--- config.mk ---
export PLATFORM = ihp-sg13g2
export DESIGN_NAME = mpc_channel_kob
export DESIGN_NICKNAME = d
export VERILOG_FILES = /design/src/rtl/mpc_channel_kob.sv
export SDC_FILE = /design/constraint.sdc
export NUM_CORES = 1
export LEC_CHECK = 0
export ABC_AREA = 1
export BUFFER_PORTS_ARGS = -buffer_cell sg13g2_buf_2
export CAP_MARGIN = 20
export CORE_AREA = 25 25 605 608
export DETAILED_ROUTE_END_ITERATION = 16
export DIE_AREA = 0 0 630 633
export GPL_TIMING_DRIVEN = 0
export PLACE_DENSITY = 0.53
export SLEW_MARGIN = 25
export SYNTH_ARGS = -nofsm -noshare
export SYNTH_HDL_FRONTEND = slang
export SYNTH_SLANG_ARGS = --single-unit
--- constraint.sdc ---
create_clock -name clk_i -period 2.74 [get_ports clk_i]
set_input_delay 0.274 -clock clk_i [delete_from_list [all_inputs] [get_ports clk_i]]
set_output_delay 0.274 -clock clk_i [all_outputs]
set_load 0.05 [all_outputs]
--- src/rtl/mpc_channel_kob.sv ---
// Keep-order buffer for one memory channel: hands out slot IDs in order, collects
// bank responses out of order, and releases them strictly in allocation order.
module mpc_channel_kob #(
    parameter int         KOB_SIZE   = 8,
    parameter logic [1:0] CHANNEL_ID = 2'd0
) (
    input  logic         clk_i,
    input  logic         rst_ni,
    input  logic         alloc_valid_i,
    output logic         alloc_ready_o,
    output logic [2:0]   alloc_rob_id_o,
    input  logic         rc_valid_i,
    input  logic [132:0] rc_rsp_i,
    output logic         rsp_valid_o,
    input  logic         rsp_ready_i,
    output logic [127:0] rsp_o,
    output logic [3:0]   count_o,
    output logic         err_o
);

    localparam int IDX_W = $clog2(KOB_SIZE);
    localparam int CNT_W = IDX_W + 1;

    logic [KOB_SIZE-1:0] pending_q;
    logic [KOB_SIZE-1:0] done_q;
    logic [127:0]        rdata_q [KOB_SIZE];
    logic [IDX_W-1:0]    head_q;
    logic [IDX_W-1:0]    tail_q;
    logic [CNT_W-1:0]    count_q;
    logic                err_q;

    logic [1:0]       rc_channel;
    logic [IDX_W-1:0] rc_id;
    logic [127:0]     rc_data;
    logic             rc_accept;
    logic             rc_error;
    logic             alloc_fire;
    logic             retire_fire;

    // rc_rsp_i layout: {channel_id[1:0], rob_id[2:0], rdata[127:0]}
    assign rc_channel = rc_rsp_i[132:131];
    assign rc_id      = rc_rsp_i[128 +: IDX_W];
    assign rc_data    = rc_rsp_i[127:0];

    // Handshakes: a transfer happens on a rising edge where valid and ready are both
    // high; ready never depends on the partner's valid, and a raised rsp_valid_o with
    // its rsp_o holds until taken.
    assign alloc_ready_o  = (count_q < CNT_W'(KOB_SIZE));
    assign alloc_rob_id_o = 3'(tail_q);
    assign alloc_fire     = alloc_valid_i && alloc_ready_o;

    assign rsp_valid_o = pending_q[head_q] && done_q[head_q];
    assign rsp_o       = rdata_q[head_q];
    assign retire_fire = rsp_valid_o && rsp_ready_i;

    // Only an outstanding, not-yet-completed slot of this channel may be written.
    assign rc_accept = rc_valid_i && (rc_channel == CHANNEL_ID)
                       && pending_q[rc_id] && !done_q[rc_id];
    assign rc_error  = rc_valid_i && !rc_accept;

    assign count_o = 4'(count_q);
    assign err_o   = err_q;

    always_ff @(posedge clk_i) begin
        if (!rst_ni) begin
            pending_q <= '0;
            done_q    <= '0;
            head_q    <= '0;
            tail_q    <= '0;
            count_q   <= '0;
            err_q     <= 1'b0;
        end else begin
            if (alloc_fire) begin
                pending_q[tail_q] <= 1'b1;
                done_q[tail_q]    <= 1'b0;
                tail_q            <= tail_q + 1'b1;
            end
            if (rc_accept) begin
                done_q[rc_id] <= 1'b1;
            end
            // The retiring head is done, so it can never be the slot allocated or
            // completed in this same cycle.
            if (retire_fire) begin
                pending_q[head_q] <= 1'b0;
                done_q[head_q]    <= 1'b0;
                head_q            <= head_q + 1'b1;
            end
            case ({alloc_fire, retire_fire})
                2'b10:   count_q <= count_q + 1'b1;
                2'b01:   count_q <= count_q - 1'b1;
                default: count_q <= count_q;
            endcase
            if (rc_error) begin
                err_q <= 1'b1;
            end
        end
    end

    // Payload storage carries no reset; validity lives in pending_q/done_q.
    always_ff @(posedge clk_i) begin
        if (rc_accept) begin
            rdata_q[rc_id] <= rc_data;
        end
    end

endmodule

==> results of run 1 <==
==> cells in the mapped netlist, types with 27 or more instances <==
library cell  number  area share (%)
a21oi_1          282             2.5
buf_2             79            0.71
dfrbpq_1        1054              51
inv_1            403             2.2
nand2_1          201             1.5
nor2_1           268             1.9
buf_16           208             9.4
mux2_1           128             2.3
buf_1            121            0.87
buf_8             27            0.63
nand2_2          860             9.3
o21ai_1         1799              16
==> metal layers <==
layer | GRT usage, % | up-vias
Metal5 | 0.02437 | -
Metal4 | 0.09982 | 19
Metal3 | 15.04 | 755
Metal2 | 18.99 | 19606
Metal1 | - | 21947
==> flip-flops by register name, indices dropped and copies added (netlist names), named ones only <==
name            count
alloc_rob_id_o      3
done_q              8
head_q              3
pending_q           8
rdata_q          1024
count_o             4
err_o               1
==> critical path, delay by kind of cell <==
kind            cells  cell delay (ps)
simple gates        5              580
buf+inv            11             1990
compound gates      2              170
==> worst paths after layout <==
path	cells past startpoint	slack (ps)	endpoint
worst max-delay path	18	20	rdata_q[2][93]
worst min register to register	2	280	err_o
worst max register to register	14	260	rdata_q[2][93]
worst min-delay path	3	160	rdata_q[6][105]
==> repair_timing <==
item	in CTS	in global routing
hold endpoints to repair	6	8
pin swaps	0	6
setup buffers	0	0
gates cloned	0	0
setup endpoints to repair	125	125
hold buffers	5	5
resized for setup	34	94
==> report_power, final <==
group          switching, W  total (W)  internal (W)
Clock               0.00512     0.0150       0.00983
Sequential         0.000194     0.0217        0.0215
Combinational      0.000768    0.00115      0.000376
Total               0.00609     0.0378        0.0317
==> cells by family (layout without fill, tap and decap cells) <==
logic type      after synthesis  after routing  share of synthesized area [%]
buf+inv                     858           1706                          14.13
compound gates             2092           2092                          18.92
other cells                   1           1059                       0.007223
simple gates               1377           1377                          13.22
xor+xnor                      2              2                        0.02889
mux                         128            128                          2.311
flops                      1054           1054                          51.39
==> metrics by stage <==
step           utilization [%]  cell area (um2)  instances
6_report                 36.50           122300       7418
3_5_place_dp             33.83           113300       7216
2_1_floorplan                -           108100       6565
4_1_cts                  36.38           121900       7408
5_1_grt                  36.49           122300       7414
3_3_place_gp             33.01           110600       6837
==> final cells by class <==
| class | instances | area (um2) | area share, % |
|---|---|---|---|
| Timing Repair Buffer | 661 | 5612 | 4.589 |
| Tie cell | 1054 | 7650 | 6.255 |
| Clock buffer | 185 | 8392 | 6.862 |
| Antenna cell | 5 | 27.22 | 0.02226 |
| Inverter | 410 | 2341 | 1.914 |
| Clock inverter | 2 | 10.89 | 0.008902 |
| Buffer | 448 | 11970 | 9.788 |
| Sequential cell | 1054 | 51630 | 42.22 |
| Multi-Input combinational cell | 3599 | 34660 | 28.34 |
==> results.json, run 1 <==
{
  "status": "complete, but fails checks",
  "failed_checks": "max-fanout violations",
  "cp_slowest_stage_delay_ps": 460,
  "hold_start": "rc_rsp_i[105]",
  "maxSlewHeadroom_pct": 76.13,
  "num-nets-final": 7547,
  "place_ws_ps": 58.46,
  "route.metal4.wl_mm": 6.116,
  "wl_metal2_mm": 131.7,
  "via_per_inst": 5.706,
  "first_pass_iters": 5,
  "setup_viol": 0,
  "slew_violations": 0,
  "drt_iter0_markers": 2175,
  "cap_violations": 0,
  "max_slew.worst_pin.slew_ps": 598.6,
  "drv_fanout": 2,
  "power.total_w": 0.03781,
  "grt_usage_pct": 8.461,
  "drc": 0,
  "grt_pass1_wl_mm": 372.8,
  "wl_metal3_mm": 128.6,
  "clk_latency_ps": 440,
  "grt_max_degree": 17,
  "antenna_found_initial": 7,
  "ys.flop_type": "dfrbpq_1",
  "drtAntennaViolNets": 0,
  "r2r_start": "done_q[6]",
  "die_y_um": 633,
  "place_congestion": 0.4907,
  "cp-startpoint": "rc_rsp_i[129]",
  "syn_inst": 5512,
  "cts.path.max_buffers": 4,
  "crit_chain": "dlygate4sd3_1 > buf_16 > inv_16 > nor3_2 > and2_1 > a221oi_1 > and4_1 > nand2_2 > inv_4 > buf_16 > buf_1 > nand2_2 > buf_8 > buf_16 > buf_1 > buf_16 > buf_1 > o21ai_1",
  "p_leak_nw": 14060,
  "setup_ws_ps": 18.75,
  "h-tree-depth": 5,
  "synth_seq_area_share_pct": 51.39,
  "cpMostUsedCell": "buf_16",
  "tritoncts": "built",
  "finalHoldViolations": 0,
  "yosys_register_bits": 1054,
  "fin_crit_sh_pct": 99.32,
  "dieArea_mm2": 0.3988,
  "die_w_um": 630,
  "vias": 42327,
  "overflow": 0,
  "ios": 276,
  "final_common_cell": "o21ai_1",
  "wl_mm": 266.7,
  "fillers": 21228,
  "setup_tns_ps": 0,
  "rsz0062_at_grt": "yes",
  "ys_types": 33,
  "cts_made_buffers": 181,
  "start_util_pct": 29.99,
  "grt_pass1_vias": 44003,
  "fmax_ghz": 0.3675,
  "powerDensity_mw_per_mm2": 309.2,
  "syn_area_mm2": 0.1005,
  "layout-drive-gt1-share_pct": 23.78,
  "fin_skew_ps": 18.52,
  "clock-sinks": 1054,
  "rows": 153,
  "avgSynthCellArea_um2": 18.23,
  "hold_ws_ps": 158.8,
  "crit_slowest_cell": "buf_1",
  "synthToLayoutAreaGrowth_pct": 21.71,
  "io_buffers": 272,
  "crit_type": "primary input to flop",
  "core-area_mm2": 0.3351,
  "cp_max_fo": 8,
  "critPathRequiredTime_ps": 3030,
  "end_kind": "flop",
  "hpwl_mm": 209.2,
  "final_cell_mix": "1799 x o21ai_1, 1054 x dfrbpq_1, 1054 x tiehi",
  "ir_drop_mv": 8.281,
  "timing.final.crit_period_ps": 2721,
  "cts_root_buf": "buf_16",
  "wl_per_cell_um": 35.95,
  "clkSlewWorstSetupHoldPaths_ps": 30,
  "min-delay-path-class": "primary input to flop",
  "cp-start-kind": "primary input",
  "tapCellCount": 0,
  "dr.max_layer_used": "Metal5",
  "yosysWarnings": 1,
  "critPathArrivalTime_ps": 3010
}
Power figures use the tool's default switching activity.
==> run 2: changes to the inputs <==
Settings changed: CORE_AREA 25 25 605 608 to 25 25 450 453, DIE_AREA 0 0 630 633 to 0 0 475 478, PLACE_DENSITY 0.53 to 0.84.
==> run 2 against run 1 <==
  * Total power shrank 0.53%
  * Worst setup slack better by 99 ps
  * Clock power barely moved
  * Register-to-register slack better by 80 ps
  * Largest cell class unchanged
  * Critical path depth shrank 8
  * Global-route usage increased by 5.3 points
  * The flow still finishes with violations (max-fanout violations)
  * Via count up 7.5%
  * Final area down 0.41%
==> results.json, run 2 (same netlist as run 1, synthesis figures left out) <==
{
  "place_ws_ps": 170.0,
  "critPathRequiredTime_ps": 2470,
  "cts.path.max_buffers": 4,
  "power.total_w": 0.03761,
  "cpMostUsedCell": "buf_2",
  "clk_latency_ps": 420,
  "pwr-share-seq_pct": 57.7,
  "max_slew.worst_pin.slew_ps": 532.4,
  "ff2ff_path_depth": 13,
  "clkSlewWorstSetupHoldPaths_ps": 20,
  "final_common_cell": "o21ai_1",
  "start_util_pct": 55.93,
  "core-area_mm2": 0.1796,
  "via_per_inst": 6.146,
  "metal4_usage_pct": 0.9323,
  "vias": 45501,
  "status": "complete, but fails checks",
  "grt_pass1_wl_mm": 357.4,
  "switchingPower_w": 0.005908,
  "overflow": 0,
  "antenna_found_initial": 0,
  "hpwl_mm": 189.2,
  "r2r_start": "done_q[5]",
  "crit_family": "buffers and inverters",
  "io_buffers": 272,
  "setup_tns_ps": 0,
  "drv_fanout": 1,
  "dieArea_mm2": 0.2271,
  "clock-sinks": 1054,
  "largest_reg_flops": 1024,
  "slew_violations": 0,
  "die_w_um": 475,
  "crit_slowest_cell": "buf_1",
  "cts_made_buffers": 181,
  "gr-usage-metal2_pct": 32.48,
  "finalHoldViolations": 0,
  "h-tree-depth": 5,
  "switching_share_pct": 15.71,
  "ios": 276,
  "regToRegEndpoint": "rdata_q[2][106]",
  "cap_violations": 0,
  "metal3_usage_pct": 22.29,
  "endpoint": "rsp_o[126]",
  "wl_per_cell_um": 33.50,
  "final_cell_mix": "1799 x o21ai_1, 1054 x dfrbpq_1, 1054 x tiehi",
  "rrSetupSlack_ps": 340,
  "path_depth": 10,
  "crit_chain": "buf_2 > inv_1 > buf_2 > buf_1 > buf_2 > buf_1 > o21ai_1 > o21ai_1 > mux2_1 > buf_2",
  "min-delay-path-class": "primary input to flop",
  "top_regs": "rdata_q: 1024 flops, done_q: 8 flops, pending_q: 8 flops",
  "place_congestion": 0.4928,
  "cp_max_fo": 8,
  "cts_setup_buffers": 0,
  "grt_usage_pct": 13.73,
  "num-nets-final": 7538,
  "place_inst": 7216,
  "rsz0062_at_grt": "no",
  "die_y_um": 478,
  "p_leak_nw": 4566,
  "clockPowerShare_pct": 39.2,
  "wl_mm": 248.0,
  "drc": 0,
  "critPathArrivalTime_ps": 2350,
  "comb_power_share_pct": 3.1,
  "setup_viol": 0,
  "synthToLayoutAreaGrowth_pct": 21.21,
  "fmax_ghz": 0.3813,
  "diodes": 0,
  "hold_ws_ps": 129.1,
  "top_register": "rdata_q",
  "end_kind": "output port",
  "maxSlewHeadroom_pct": 78.77,
  "ir_drop_mv": 9.859,
  "timing.final.crit_period_ps": 2622,
  "cp-start-kind": "flop",
  "grt_max_degree": 17,
  "p_int_w": 0.03170,
  "fin_skew_ps": 12.90,
  "layout-drive-gt1-share_pct": 22.73,
  "top_usage_layer": "Metal2",
  "drt_iter0_markers": 3653,
  "tapCellCount": 0,
  "rows": 112,
  "drtAntennaViolNets": 0,
  "failed_checks": "max-fanout violations",
  "powerDensity_mw_per_mm2": 308.8,
  "crit_buf_inv": 7,
  "grt_pass1_vias": 44346,
  "finalNonFillerCells": 7403,
  "fin_crit_sh_pct": 95.71,
  "cp_slowest_stage_delay_ps": 320,
  "cts_root_buf": "buf_16",
  "setup_ws_ps": 117.5,
  "fillers": 8163,
  "crit_type": "flop to output port",
  "first_pass_iters": 5,
  "tritoncts": "built"
}
-- run 2: changes by cell type in the layout (fill, tap and decap cells not counted) --
| cell | before | now |
|---|---|---|
| buf_1 | 409 | 484 |
| buf_2 | 414 | 366 |
| mux2_2 | 6 | 0 |
| mux2_1 | 122 | 128 |
| dlygate4sd3_1 | 10 | 1 |
| inv_1 | 405 | 403 |
| inv_2 | 2 | 3 |
| antennanp | 5 | 0 |
| buf_8 | 30 | 27 |
| buf_4 | 38 | 14 |
-- run 2: final cells by class --
class / count / area [um2] / share of cell area [%]
Clock buffer: 185 / 8392 / 6.890
Tie cell: 1054 / 7650 / 6.281
Clock inverter: 1 / 7.258 / 0.005959
Buffer: 448 / 11870 / 9.744
Inverter: 410 / 2341 / 1.922
Timing Repair Buffer: 652 / 5256 / 4.316
Sequential cell: 1054 / 51630 / 42.40
Multi-Input combinational cell: 3599 / 34640 / 28.45
-- run 2: layer usage --
layer	up-vias	routed length, um
Metal1	21932	-
Metal2	21339	120500
Metal3	2163	109600
Metal4	67	16650
Metal5	-	1234
-- run 2: through the flow --
step	utilization (%)	instance area [um2]
floorplan	-	108100
global placement	61.56	110600
detailed placement	63.09	113300
CTS	67.78	121800
global route	67.80	121800
finish	67.80	121800
-- run 2: worst min path at each step --
stage | endpoint | slack [ps] | cells after the start | startpoint
finish | pending_q[0] | 130 | 4 | rst_ni
global route | pending_q[0] | 50 | 4 | rst_ni
CTS | pending_q[0] | 30 | 4 | rst_ni
detailed placement | err_o | 270 | 2 | err_o
global placement | err_o | 270 | 2 | err_o
floorplan | rdata_q[1][126] | 270 | 2 | rdata_q[1][126]
-- run 2: power groups by stage --
stage	combinational, W	sequential, W	clock [W]
floorplan	0.000775	0.0218	0
global placement	0.00106	0.0218	0
detailed placement	0.00110	0.0219	0
CTS	0.00111	0.0217	0.0147
global route	0.00128	0.0217	0.0152
finish	0.00116	0.0217	0.0147
-- run 2: worst register-to-register path, stage by stage (launching register included) --
cell      delay (ps)
dfrbpq_1         200
a221oi_1         170
and4_1           190
nand2_2           80
inv_4             50
buf_16            70
buf_1            180
nand2_2          170
buf_8            140
buf_16            80
buf_1            340
buf_16           190
buf_1            230
o21ai_1          170
-- run 2: repair_timing --
item,4_1_cts,5_1_grt
gates resized for setup,3,14
hold buffers,1,0
setup endpoints to repair,27,34
hold endpoints to repair,1,0
==> run 3: changes to the inputs <==
==> constraint.sdc (replaced) <==
create_clock -name clk_i -period 2.74 [get_ports clk_i]
set_input_delay 0.274 -clock clk_i [delete_from_list [all_inputs] [get_ports clk_i]]
set_output_delay 0.274 -clock clk_i [all_outputs]
set_load 0.1 [all_outputs]
==> run 3 against run 2 <==
  * The flow still finishes with violations (max-fanout violations)
  * Flip-flop and latch count stayed put
  * Critical path type unchanged
  * Via count about the same
  * First-iteration DRC count barely moved
  * Sequential power is essentially flat
  * Sequential share of layout area about the same
  * Worst setup slack improved by 16 ps
  * Wire length about the same
==> results.json, run 3 (same netlist as run 1, synthesis figures left out) <==
{
  "fillers": 8164,
  "top_usage_layer": "Metal2",
  "antenna_found_initial": 0,
  "synthToLayoutAreaGrowth_pct": 21.24,
  "place_inst": 7216,
  "slew_violations": 0,
  "start_util_pct": 55.93,
  "setup_viol": 0,
  "fin_crit_sh_pct": 95.12,
  "maxSlewHeadroom_pct": 79.30,
  "num-nets-final": 7538,
  "via_per_inst": 6.148,
  "whs_path_depth": 4,
  "clkSlewWorstSetupHoldPaths_ps": 20,
  "p_leak_nw": 4564,
  "metal3_usage_pct": 22.31,
  "powerDensity_mw_per_mm2": 309.7,
  "hold_start": "rst_ni",
  "wl_per_cell_um": 33.52,
  "max_slew.worst_pin.slew_ps": 519.1,
  "final_cell_mix": "1799 x o21ai_1, 1054 x dfrbpq_1, 1054 x tiehi",
  "metal4_usage_pct": 0.9831,
  "multiInputGateArea_mm2": 0.03464,
  "finalNonFillerCells": 7403,
  "rsz0062_at_grt": "no",
  "cp_slowest_stage_delay_ps": 330,
  "failed_checks": "max-fanout violations",
  "fmax_ghz": 0.3837,
  "fin_skew_ps": 13.52,
  "ir_drop_mv": 9.895,
  "cts_setup_buffers": 0,
  "largest_reg_flops": 1024,
  "finalHoldViolations": 0,
  "end_kind": "output port",
  "critPathArrivalTime_ps": 2330,
  "critPathRequiredTime_ps": 2470,
  "grt_max_degree": 17,
  "worstHoldEndpoint": "pending_q[0]",
  "dieArea_mm2": 0.2271,
  "tapCellCount": 0,
  "diodes": 0,
  "layout-drive-gt1-share_pct": 22.95,
  "h-tree-depth": 5,
  "cp-start-kind": "flop",
  "vias": 45516,
  "grt_usage_pct": 13.74,
  "setup_ws_ps": 133.7,
  "crit_slowest_cell": "buf_1",
  "regToRegEndpoint": "rdata_q[2][106]",
  "drt_iter0_markers": 3651,
  "cts_root_buf": "buf_16",
  "cap_violations": 0,
  "drc": 0,
  "drv_fanout": 1,
  "gr-usage-metal2_pct": 32.46,
  "top_register": "rdata_q",
  "clock-sinks": 1054,
  "ios": 276,
  "final-seq-area_mm2": 0.05163,
  "cts_made_buffers": 181,
  "crit_type": "flop to output port",
  "grt_pass1_wl_mm": 357.7,
  "place_congestion": 0.4928,
  "rrSetupSlack_ps": 360,
  "wl_mm": 248.1,
  "timing.final.crit_period_ps": 2606,
  "min-delay-path-class": "primary input to flop",
  "final_common_cell": "o21ai_1",
  "top_regs": "rdata_q: 1024 flops, done_q: 8 flops, pending_q: 8 flops",
  "die_w_um": 475,
  "place_ws_ps": 170.0,
  "first_pass_iters": 5,
  "cp_max_fo": 8,
  "rows": 112,
  "core-area_mm2": 0.1796,
  "r2r_start": "done_q[5]",
  "grt_pass1_vias": 44379,
  "hpwl_mm": 189.2,
  "die_y_um": 478,
  "drtAntennaViolNets": 0,
  "cts.path.max_buffers": 4,
  "setup_tns_ps": 0,
  "crit_chain": "buf_2 > buf_1 > buf_1 > buf_1 > nor2_1 > o21ai_1 > mux2_1 > buf_2",
  "status": "complete, but fails checks",
  "clk_latency_ps": 420,
  "io_buffers": 272,
  "tritoncts": "built",
  "cpMostUsedCell": "buf_1",
  "power.total_w": 0.03773,
  "overflow": 0,
  "ff2ff_path_depth": 13
}
==> run 3: cell types whose count changed in the layout (fill, tap and decap cells not counted) <==
| cell | delta |
|---|---|
| buf_4 | +1 |
| buf_1 | -16 |
| buf_2 | +15 |
==> run 3: layer usage <==
| layer | wire length (um) | vias up |
|---|---|---|
| Metal1 | - | 21927 |
| Metal4 | 17460 | 75 |
| Metal3 | 109700 | 2134 |
| Metal5 | 1329 | - |
| Metal2 | 119700 | 21380 |
==> run 3: report_power, final <==
group,switching (W),internal [W],total [W]
clock,0.00491,0.00983,0.0147
combinational,0.000908,0.000369,0.00128
sequential,0.000208,0.0215,0.0217
total,0.00603,0.0317,0.0377
==> run 3: final cells by class <==
class | count | area share (%)
Sequential cell | 1054 | 42.38
Clock buffer | 185 | 6.888
Timing Repair Buffer | 652 | 4.334
Tie cell | 1054 | 6.279
Inverter | 410 | 1.921
Multi-Input combinational cell | 3599 | 28.44
Buffer | 448 | 9.751
Clock inverter | 1 | 0.005957
==> run 3: what timing repair did <==
item / 4_1_cts / 5_1_grt
hold buffers: 1 / 0
resized for setup: 12 / 22
setup endpoints to repair: 56 / 70
hold endpoints to repair: 1 / 0
==> run 3: worst max-delay path: cells and delay by family, from the launching register on <==
kind,cells,cell delay (ps)
simple gates,1,100
mux,1,210
compound gates,1,120
buf+inv,5,1260
flops,1,230
==> run 3: worst max-delay path by stage <==
stage                             start         endpoint  slack [ps]  depth (start not counted)
after floorplan               head_q[0]       count_o[3]        1280                         14
after global placement             flop        rsp_o[87]         600                          7
after detailed placement  rc_rsp_i[129]  rdata_q[2][106]         170                         17
after CTS                          flop        rsp_o[92]         0.3                          9
after global routing               flop         rsp_o[2]           7                         10
final                              flop        rsp_o[93]         130                          8
==> run 3: metrics by stage <==
stage                     hold WS, ps  instance area, um2  util (%)
after floorplan                 266.4              108100         -
after global placement          271.7              110600     61.56
after detailed placement        273.6              113300     63.09
after CTS                       29.16              121800     67.79
after global routing            54.71              121800     67.82
final                           134.1              121800     67.82
